==> src/rtl/fetch_stage_if.sv <==
// Bundle of the fetch stage's control, training, imem and IF/ID signals.
// The slave side is the fetch stage; the master side is the hazard unit, ID and the imem model.
interface fetch_stage_if;
  logic        pc_write;
  logic        ifid_write;
  logic        ifid_flush;
  logic        redirect_valid;
  logic [31:0] redirect_pc;
  logic        upd_valid;
  logic [31:0] upd_pc;
  logic        upd_taken;
  logic [31:0] upd_target;
  logic [31:0] imem_addr;
  logic [31:0] imem_rdata;
  logic [31:0] pc;
  logic [31:0] ifid_instr;
  logic [31:0] ifid_pc4;
  logic        ifid_pred_taken;
  logic [31:0] ifid_pred_target;

  modport slave (
    input  pc_write, ifid_write, ifid_flush, redirect_valid, redirect_pc,
    input  upd_valid, upd_pc, upd_taken, upd_target, imem_rdata,
    output imem_addr, pc, ifid_instr, ifid_pc4, ifid_pred_taken, ifid_pred_target
  );

  modport master (
    output pc_write, ifid_write, ifid_flush, redirect_valid, redirect_pc,
    output upd_valid, upd_pc, upd_taken, upd_target, imem_rdata,
    input  imem_addr, pc, ifid_instr, ifid_pc4, ifid_pred_taken, ifid_pred_target
  );
endinterface

==> src/rtl/fetch_stage.sv <==
// MIPS IF stage: PC register, direct-mapped BTB with 2-bit counters, IF/ID register.
// Lookup is combinational on pc; training writes land on the edge, so same-cycle lookups see old contents.
module fetch_btb_entry #(
  parameter int TAG_W = 26
) (
  input  logic             clk,
  input  logic             rst,
  input  logic             upd_en,
  input  logic             upd_taken,
  input  logic [TAG_W-1:0] upd_tag,
  input  logic [31:0]      upd_target,
  output logic             valid,
  output logic [TAG_W-1:0] tag,
  output logic [31:0]      target,
  output logic [1:0]       ctr
);
  typedef enum logic [1:0] {
    STRONG_NT = 2'b00,
    WEAK_NT   = 2'b01,
    WEAK_T    = 2'b10,
    STRONG_T  = 2'b11
  } ctr_e;

  ctr_e state, state_nxt;
  logic hit;

  assign hit = valid && (tag == upd_tag);
  assign ctr = state;

  always_ff @(posedge clk) begin
    if (rst) state <= STRONG_NT;
    else     state <= state_nxt;
  end

  always_comb begin
    state_nxt = state;
    if (upd_en) begin
      if (hit) begin
        if (upd_taken) begin
          case (state)
            STRONG_NT: state_nxt = WEAK_NT;
            WEAK_NT:   state_nxt = WEAK_T;
            default:   state_nxt = STRONG_T;
          endcase
        end else begin
          case (state)
            STRONG_T: state_nxt = WEAK_T;
            WEAK_T:   state_nxt = WEAK_NT;
            default:  state_nxt = STRONG_NT;
          endcase
        end
      end else if (upd_taken) begin
        state_nxt = WEAK_T;
      end
    end
  end

  // A taken update writes tag/target whether it hits (retarget) or misses (allocate).
  always_ff @(posedge clk) begin
    if (rst) begin
      valid  <= 1'b0;
      tag    <= '0;
      target <= '0;
    end else if (upd_en && upd_taken) begin
      valid  <= 1'b1;
      tag    <= upd_tag;
      target <= upd_target;
    end
  end
endmodule

module fetch_stage #(
  parameter logic [31:0] RESET_PC  = 32'h0000_3000,
  parameter int          BTB_IDX_W = 4,
  parameter logic [31:0] NOP_INSTR = 32'h0000_0000
) (
  input  logic       clk,
  input  logic       rst,
  fetch_stage_if.slave bus
);
  localparam int ENTRIES = 2 ** BTB_IDX_W;
  localparam int TAG_W   = 32 - BTB_IDX_W - 2;

  logic [31:0] pc_q;
  logic [31:0] pc4;
  logic [31:0] pred_next;
  logic        pred_taken;
  logic        hit;

  logic [BTB_IDX_W-1:0] idx, upd_idx;
  logic [TAG_W-1:0]     tag, upd_tag;

  logic [ENTRIES-1:0]             btb_valid;
  logic [ENTRIES-1:0][TAG_W-1:0]  btb_tag;
  logic [ENTRIES-1:0][31:0]       btb_target;
  logic [ENTRIES-1:0][1:0]        btb_ctr;

  logic unused_upd_lsb;
  assign unused_upd_lsb = ^bus.upd_pc[1:0];

  assign idx     = pc_q[BTB_IDX_W+1:2];
  assign tag     = pc_q[31:BTB_IDX_W+2];
  assign upd_idx = bus.upd_pc[BTB_IDX_W+1:2];
  assign upd_tag = bus.upd_pc[31:BTB_IDX_W+2];

  genvar e;
  generate
    for (e = 0; e < ENTRIES; e++) begin : g_btb
      localparam logic [BTB_IDX_W-1:0] ENT = e;
      fetch_btb_entry #(.TAG_W(TAG_W)) u_entry (
        .clk        (clk),
        .rst        (rst),
        .upd_en     (bus.upd_valid && (upd_idx == ENT)),
        .upd_taken  (bus.upd_taken),
        .upd_tag    (upd_tag),
        .upd_target (bus.upd_target),
        .valid      (btb_valid[e]),
        .tag        (btb_tag[e]),
        .target     (btb_target[e]),
        .ctr        (btb_ctr[e])
      );
    end
  endgenerate

  assign hit        = btb_valid[idx] && (btb_tag[idx] == tag);
  assign pred_taken = hit && btb_ctr[idx][1];
  assign pc4        = pc_q + 32'd4;
  assign pred_next  = pred_taken ? btb_target[idx] : pc4;

  assign bus.pc        = pc_q;
  assign bus.imem_addr = pc_q;

  // Redirect must win over a stall so a mispredict is never lost behind a load-use hold.
  always_ff @(posedge clk) begin
    if (rst)                     pc_q <= RESET_PC;
    else if (bus.redirect_valid) pc_q <= bus.redirect_pc;
    else if (bus.pc_write)       pc_q <= pred_next;
  end

  always_ff @(posedge clk) begin
    if (rst || bus.ifid_flush || bus.redirect_valid) begin
      bus.ifid_instr       <= NOP_INSTR;
      bus.ifid_pc4         <= '0;
      bus.ifid_pred_taken  <= 1'b0;
      bus.ifid_pred_target <= '0;
    end else if (bus.ifid_write) begin
      bus.ifid_instr       <= bus.imem_rdata;
      bus.ifid_pc4         <= pc4;
      bus.ifid_pred_taken  <= pred_taken;
      bus.ifid_pred_target <= pred_taken ? btb_target[idx] : 32'd0;
    end
  end
endmodule

==> src/flat_wrapper.sv <==
// flat-port wrapper written by rule: the top's interface ports become plain ports
module fetch_stage_flat 
#(
  parameter logic [31:0] RESET_PC  = 32'h0000_3000,
  parameter int          BTB_IDX_W = 4,
  parameter logic [31:0] NOP_INSTR = 32'h0000_0000
)
  (clk, rst, bus_pc_write, bus_ifid_write, bus_ifid_flush, bus_redirect_valid, bus_redirect_pc, bus_upd_valid, bus_upd_pc, bus_upd_taken, bus_upd_target, bus_imem_rdata, bus_imem_addr, bus_pc, bus_ifid_instr, bus_ifid_pc4, bus_ifid_pred_taken, bus_ifid_pred_target);
  fetch_stage_if bus_i ();
  input  logic clk;
  input  logic rst;
  input wire logic [$bits(bus_i.pc_write)-1:0] bus_pc_write;
  input wire logic [$bits(bus_i.ifid_write)-1:0] bus_ifid_write;
  input wire logic [$bits(bus_i.ifid_flush)-1:0] bus_ifid_flush;
  input wire logic [$bits(bus_i.redirect_valid)-1:0] bus_redirect_valid;
  input wire logic [$bits(bus_i.redirect_pc)-1:0] bus_redirect_pc;
  input wire logic [$bits(bus_i.upd_valid)-1:0] bus_upd_valid;
  input wire logic [$bits(bus_i.upd_pc)-1:0] bus_upd_pc;
  input wire logic [$bits(bus_i.upd_taken)-1:0] bus_upd_taken;
  input wire logic [$bits(bus_i.upd_target)-1:0] bus_upd_target;
  input wire logic [$bits(bus_i.imem_rdata)-1:0] bus_imem_rdata;
  output wire logic [$bits(bus_i.imem_addr)-1:0] bus_imem_addr;
  output wire logic [$bits(bus_i.pc)-1:0] bus_pc;
  output wire logic [$bits(bus_i.ifid_instr)-1:0] bus_ifid_instr;
  output wire logic [$bits(bus_i.ifid_pc4)-1:0] bus_ifid_pc4;
  output wire logic [$bits(bus_i.ifid_pred_taken)-1:0] bus_ifid_pred_taken;
  output wire logic [$bits(bus_i.ifid_pred_target)-1:0] bus_ifid_pred_target;
  assign bus_i.pc_write = bus_pc_write;
  assign bus_i.ifid_write = bus_ifid_write;
  assign bus_i.ifid_flush = bus_ifid_flush;
  assign bus_i.redirect_valid = bus_redirect_valid;
  assign bus_i.redirect_pc = bus_redirect_pc;
  assign bus_i.upd_valid = bus_upd_valid;
  assign bus_i.upd_pc = bus_upd_pc;
  assign bus_i.upd_taken = bus_upd_taken;
  assign bus_i.upd_target = bus_upd_target;
  assign bus_i.imem_rdata = bus_imem_rdata;
  assign bus_imem_addr = bus_i.imem_addr;
  assign bus_pc = bus_i.pc;
  assign bus_ifid_instr = bus_i.ifid_instr;
  assign bus_ifid_pc4 = bus_i.ifid_pc4;
  assign bus_ifid_pred_taken = bus_i.ifid_pred_taken;
  assign bus_ifid_pred_target = bus_i.ifid_pred_target;
  fetch_stage #(.RESET_PC(RESET_PC), .BTB_IDX_W(BTB_IDX_W), .NOP_INSTR(NOP_INSTR)) u_core (.clk(clk), .rst(rst), .bus(bus_i));
endmodule
==> config.mk <==
export PLATFORM = asap7
export DESIGN_NAME = fetch_stage_flat
export DESIGN_NICKNAME = d
export VERILOG_FILES = /design/src/rtl/fetch_stage_if.sv /design/src/rtl/fetch_stage.sv /design/src/flat_wrapper.sv
export SDC_FILE = /design/constraint.sdc
export NUM_CORES = 2
export LEC_CHECK = 0
export BUFFER_PORTS_ARGS = -buffer_cell BUFx4_ASAP7_75t_R
export CAP_MARGIN = 20
export CORE_MARGIN = 1
export CORE_UTILIZATION = 55
export CORNER = BC
export DETAILED_ROUTE_END_ITERATION = 16
export HOLD_SLACK_MARGIN = 2.0
export PLACE_DENSITY = 0.76
export SETUP_SLACK_MARGIN = 30.0
export SLEW_MARGIN = 20
export SYNTH_ARGS = -nofsm -noshare
export SYNTH_HDL_FRONTEND = slang
export SYNTH_HIERARCHICAL = 1
export SYNTH_MINIMUM_KEEP_SIZE = 0
export SYNTH_SLANG_ARGS = --single-unit
==> constraint.sdc <==
# times in ps, capacitances in fF
create_clock -name clk -period 490 [get_ports clk]
set_clock_uncertainty 10 [all_clocks]
set_input_delay 24.5 -clock clk [delete_from_list [all_inputs] [get_ports clk]]
set_output_delay 24.5 -clock clk [all_outputs]
set_load 2 [all_outputs]
After elaboration in Yosys (flattened, before gate mapping)
Cells that the tools add are included.
- eq/ne operators: 80
- order comparisons: 1
- multipliers: 0
- shifts and indexed selects: 0
- muxes and demuxes: 77
- reductions and logical operators: 102
- $add $sub $neg: 1
- bitwise operators: 0
- divide/modulo/power cells: 0
- operators with widths (cell ; count):
    26-bit equality test ; 17
    32-bit 2-to-1 mux ; 5
    32-bit binary-select mux with 4-bit select ; 1
    2-bit one-hot mux with 2 select lines ; 32
    26-bit binary-select mux with 4-bit select ; 1
    2-bit 2-to-1 mux ; 34
    2-bit equality test (second input constant) ; 32
    1-bit logical AND ; 50
    2-bit nonzero test ; 17
    32-bit by 3-bit adder with 32-bit output (second input constant) ; 1
    2-bit by 1-bit equality test with 1-bit output (second input constant) ; 16
    4-bit equality test (second input constant) ; 8
    2-bit logical NOT ; 16
    2-bit AND reduction ; 16
    26-bit 2-to-1 mux ; 1
    4-bit by 3-bit equality test with 1-bit output (second input constant) ; 4
    2-bit binary-select mux with 4-bit select ; 1
    4-bit by 2-bit equality test with 1-bit output (second input constant) ; 2
    4-bit by 5-bit less-than comparator with 1-bit output (second input constant) ; 1
    1-bit binary-select mux with 4-bit select ; 1
    4-bit by 1-bit equality test with 1-bit output (second input constant) ; 1
    4-bit logical NOT ; 1
    1-bit logical OR ; 2
    1-bit 2-to-1 mux ; 1
- RAM bits: 0
- bits in latches: 0
- bits in read-only memories: 0
- memories: 0
- bits in registers: 1105
- output and inout port bits: 161
- bits of input ports: 136

Longest topological paths before layout
- depth after elaboration: 8
- depth in mapped cells: 16
- gate-level depth less buffers: 11

By module
The synthesis kept the hierarchy.
- by module, submodules not included (module ; area each (µm²) ; cells an instance ; seq. area each (µm²) ; instances):
    fetch_btb_entry ; 41.043 ; 314 ; 17.788 ; 16
    fetch_stage ; 289.034 ; 2915 ; 37.616 ; 1

Worst setup path before layout
Ideal clock, no wire load.
- path kind: register to register
- start point: reg u_core.pc_q[3], in the netlist u_core/bus.imem_addr[3]
- end point: reg u_core/bus.ifid_pc4[31] (netlist name)
- required time: 464.8 ps
- path slack: 114.9 ps
- cell stages (with the launch flop): 13
- period minus slack after synthesis: 375.1 ps
- library setup time: 15.2 ps
- arrival time: 349.9 ps
- cell sequence: DFFHQNx1 -> BUFx6f -> BUFx6f -> OR5x1 -> OR5x1 -> OR3x1 -> OR3x1 -> OR5x1 -> OR3x1 -> OR2x2 -> XNOR2x1 -> NAND2x1 -> OA211x2
- longest elaborated chain between the ends: 1
- RTL lines (what ; line ; text):
    start: declaration ; fetch_stage.sv:84 ; logic [31:0] pc_q;
    start signal: assignment ; fetch_stage.sv:136 ; else if (bus.redirect_valid) pc_q <= bus.redirect_pc;
    start signal: assignment ; fetch_stage.sv:137 ; else if (bus.pc_write) pc_q <= pred_next;
    32-bit by 3-bit adder with 32-bit output ; fetch_stage.sv:127 ; assign pc4 = pc_q + 32'd4;
No other way between the ends.
A chain may end at the register's enable or synchronous reset.

Worst setup path in the final report
- start point: reg u_core.pc_q[2], in the netlist u_core/bus.imem_addr[2]
- end point: reg u_core.pc_q[23], in the netlist u_core/bus.imem_addr[23]
- longest elaborated chain between the ends: 8
- RTL lines (what ; line ; text):
    26-bit binary-select mux with 4-bit select ; fetch_stage.sv:125 ; assign hit = btb_valid[idx] && (btb_tag[idx] == tag);
    26-bit 2-to-1 mux (implied by the code) ; fetch_stage.sv:125 ;
    26-bit equality test ; fetch_stage.sv:125 ;
    1-bit logical AND ; fetch_stage.sv:125 ;
    1-bit logical AND ; fetch_stage.sv:126 ; assign pred_taken = hit && btb_ctr[idx][1];
    32-bit 2-to-1 mux * ; fetch_stage.sv:128 ; assign pred_next = pred_taken ? btb_target[idx] : pc4;
    32-bit 2-to-1 mux * ; fetch_stage.sv:137 ;
    32-bit 2-to-1 mux * ; fetch_stage.sv:136 ;
Every way passes the cells marked *; elsewhere a longest branch is shown, timed or not. The select of a mux whose other input is x is not followed.

==> impl_metrics.csv <==
group,metric,value,unit
floorplan,core,1710,um2
pwr,swShare,27.6,%
finish,fill_cells,8357,
synthesis,synth_area_per_cell,0.119,um2
critical_path,path_class,"reg2reg",
timing,holdWs,10.8,ps
clock_network,cts_tree,"done",
synthesis,ys_warn_count,49,
pwr,pwr-share-comb,17.2,%
finish,final_cells,8922,
timing,rsz0062_at_grt,"no",
routing,first_iter_violations,2003,
min_path,min_from,"bus_upd_pc[7]",
clock_network,clock_path_buffers,3,
synthesis,syn-num-nets,8075,
routing,first_pass_iters,5,
routing,post-route-drc-count,0,
synthesis,synth_common_cells,"1425 x NAND2x1, 1385 x INVx1, 1285 x OA211x2",
floorplan,die_w,43.5,um
finish,fin_util,60.5,%
clock_network,cts-buffers-inserted,58,
finish,diodes,0,
floorplan,core.rowCount,153,
critical_path,crit_start,"u_core/bus.imem_addr[2]$_SDFFE_PP0P_",
pwr,p_total,7.62,mW
synthesis,synth_top_cell_by_area,"DFFHQNx1",
floorplan,dieArea,1890,um2
outcome,status,"completed",
synthesis,yosysMostFrequentCell,"NAND2x1",
critical_path,r2r_start,"u_core/bus.imem_addr[2]$_SDFFE_PP0P_",
routing,drtAntennaViolNets,0,
finish,layout.nets,8627,
synthesis,ys_ff_latch,1105,
floorplan,start_util,55.3,%
clock_network,clock_latency,93,ps
synthesis,syn_area,946,um2
placement,place_ws,44.9,ps
pwr,seqPwrFrac,46.3,%
critical_path,cp_data_arrival_time,532,ps
synthesis,synth_cell_types,45,
synthesis,ys_top_cells_by_area,"DFFHQNx1 34%, OA211x2 16%, NAND2x1 13%, INVx1 6.4%, BUFx2 4.5%",
clock_network,path_clk_slew,19,ps
routing,vias,75700,
timing,finalSetupTns,0,ps
min_path,hp-class,"in2reg",
routing,wl_per_cell,3.10,um
timing,slew_viol_final,0,
run,maxCapViolations,0,
placement,placed_area,960,um2
pwr,p_leak,705,nW
critical_path,end_kind,"register",
clock_network,clock_sinks,1105,
critical_path,worst_ep_required_time,558,ps
placement,placed_cells,8183,
placement,io_buffers,294,
synthesis,synth-async-reset-ratio,0,%
synthesis,syn_inst,7939,
pwr,p_per_area,7370,nW/um2
timing,max_freq,2160,MHz
routing,via_per_inst,8.49,
critical_path,cp_max_fo,40,
finish,postLayoutCellArea,1030,um2
global_routing,grt_pass1_vias,64100,
floorplan,ios,297,
timing,layout_min_cycle_time,464,ps
placement,gp_congestion,0.643,
timing,setup_ws,26.2,ps
timing,finalSetupViolCount,0,
finish,area_growth,9.44,%
global_routing,grt.total_usage,16.7,%
timing,hold_viol,0,
clock_network,cts.htree.levels,2,
global_routing,grt_overflow,0,
pwr,peakVddDrop,5350,uV
synthesis,synth-seq-area-share,34.1,%
floorplan,die_h,43.5,um
placement,dpl.hpwl,17.3,mm
synthesis,synth_top_area_share,34.1,%
synthesis,synthFlopType,"DFFHQNx1",
pwr,p_sw,2.10,mW
clock_network,ctsRootBufferMaster,"BUFx8",
timing,tightest_slew,273,ps
timing,fin_crit_sh,94.7,%
critical_path,cp-start-kind,"register",
pwr,p_int,5.52,mW
global_routing,grt_max_degree,98,
routing,wirelength,27.7,mm
pwr,power.share.clock,36.5,%
finish,drive_above_1_share,38.7,%
global_routing,grt_first_pass_wirelength,39.4,mm
timing,slew_headroom,14.7,%
-- registers in the layout, summed over array words and instances (netlist names) --
signal and cells:
u_core/g_btb.u_entry/target 512, u_core/g_btb.u_entry/tag 416, u_core/bus.ifid_instr 32, u_core/bus.ifid_pc4 32, u_core/bus.ifid_pred_target 32, u_core/bus.imem_addr 32
u_core/g_btb.u_entry/ctr 32, u_core/g_btb.u_entry/valid 16, u_core/bus.ifid_pred_taken 1
-- routing by layer --
| metal | track usage (%) | routed length (um) | vias up |
|---|---|---|---|
| M1 | - | - | 27200 |
| M6 | 0 | 8 | 4 |
| M7 | 0.0699 | 11 | - |
| M3 | 32.9 | 12800 | 7017 |
| M2 | 39.9 | 9270 | 40900 |
| M4 | 6.01 | 4760 | 560 |
| M5 | 3.09 | 784 | 17 |
-- final timing paths --
kind / to / slack, ps / cells after the start
hold reg to reg: u_core/g_btb[3].u_entry/valid$_SDFFE_PP0P_ / 29 / 1
setup reg to reg: u_core/bus.imem_addr[23]$_SDFFE_PP0P_ / 26 / 13
setup / recovery: u_core/bus.imem_addr[23]$_SDFFE_PP0P_ / 26 / 13
hold / removal: u_core/g_btb[4].u_entry/tag[1]$_SDFFE_PP0P_ / 11 / 3
-- cells in the final DEF (no fill, tap or decap), types with 38 or more instances in the layout --
cell type,count
AO221x1,38
AO21x1,370
BUFx16f,54
BUFx4,295
OR2x2,98
XOR2x1,128
BUFx2,633
AND4x1,52
NOR2x1,97
INVx1,1381
BUFx3,139
XOR2x2,96
OR3x1,129
BUFx6f,42
OA21x2,114
AOI21x1,70
DFFHQNx1,1101
OR4x1,88
OAI21x1,70
AND2x2,291
NAND2x1,1409
OA211x2,1285
AND3x1,88
NAND3x1,42
-- cell families (layout without fill, tap and decap cells) --
family / count (synthesis) / after routing / synth area share, %
flip-flops: 1105 / 1105 / 34.1
AND/OR/NAND/NOR: 2416 / 2416 / 23.6
adder cells (fa/ha/maj): 16 / 16 / 0.222
XOR/XNOR: 285 / 285 / 5.08
buffers and inverters: 2003 / 2603 / 11.3
AO/OA/AOI/OAI: 2114 / 2114 / 25.7
-- cell type report --
type                            count  area (um2)  area share (%)
Clock buffer                       92        24.5            2.37
Clock inverter                     16        2.89           0.279
Inverter                         1386        60.8            5.87
Multi-Input combinational cell   4831         517            50.0
Sequential cell                  1105         322            31.1
Tap cell                          383        11.2            1.08
Timing Repair Buffer             1109        95.8            9.26
-- power groups by stage --
stage               sequential [mW]  combinational, mW  clock, mW
global route                   3.53               1.34       2.87
global placement               3.65               1.15          0
floorplan                      3.63              0.872          0
finish                         3.53               1.31       2.78
CTS                            3.54               1.27       2.77
detailed placement             3.65               1.16          0
-- critical path, cell delays in order (launching register included) --
cell and delay, ps:
DFFHQNx3 63, BUFx12f 23, BUFx10 26, OA211x2 43, OR3x1 31, AND3x1 17
OR4x1 24, OR4x1 28, OR5x2 48, BUFx6f 23, OR4x1 38, OA21x2 19
OAI21x1 8, BUFx2 15
-- what timing repair did --
item | CTS | global route
hold buffers | 625 | 1
setup buffers | 0 | 3
resized for setup | 0 | 14
setup endpoints to repair | 0 | 19
hold endpoints to repair | 1010 | 4
No activity file was read; power rests on OpenSTA's default activity.
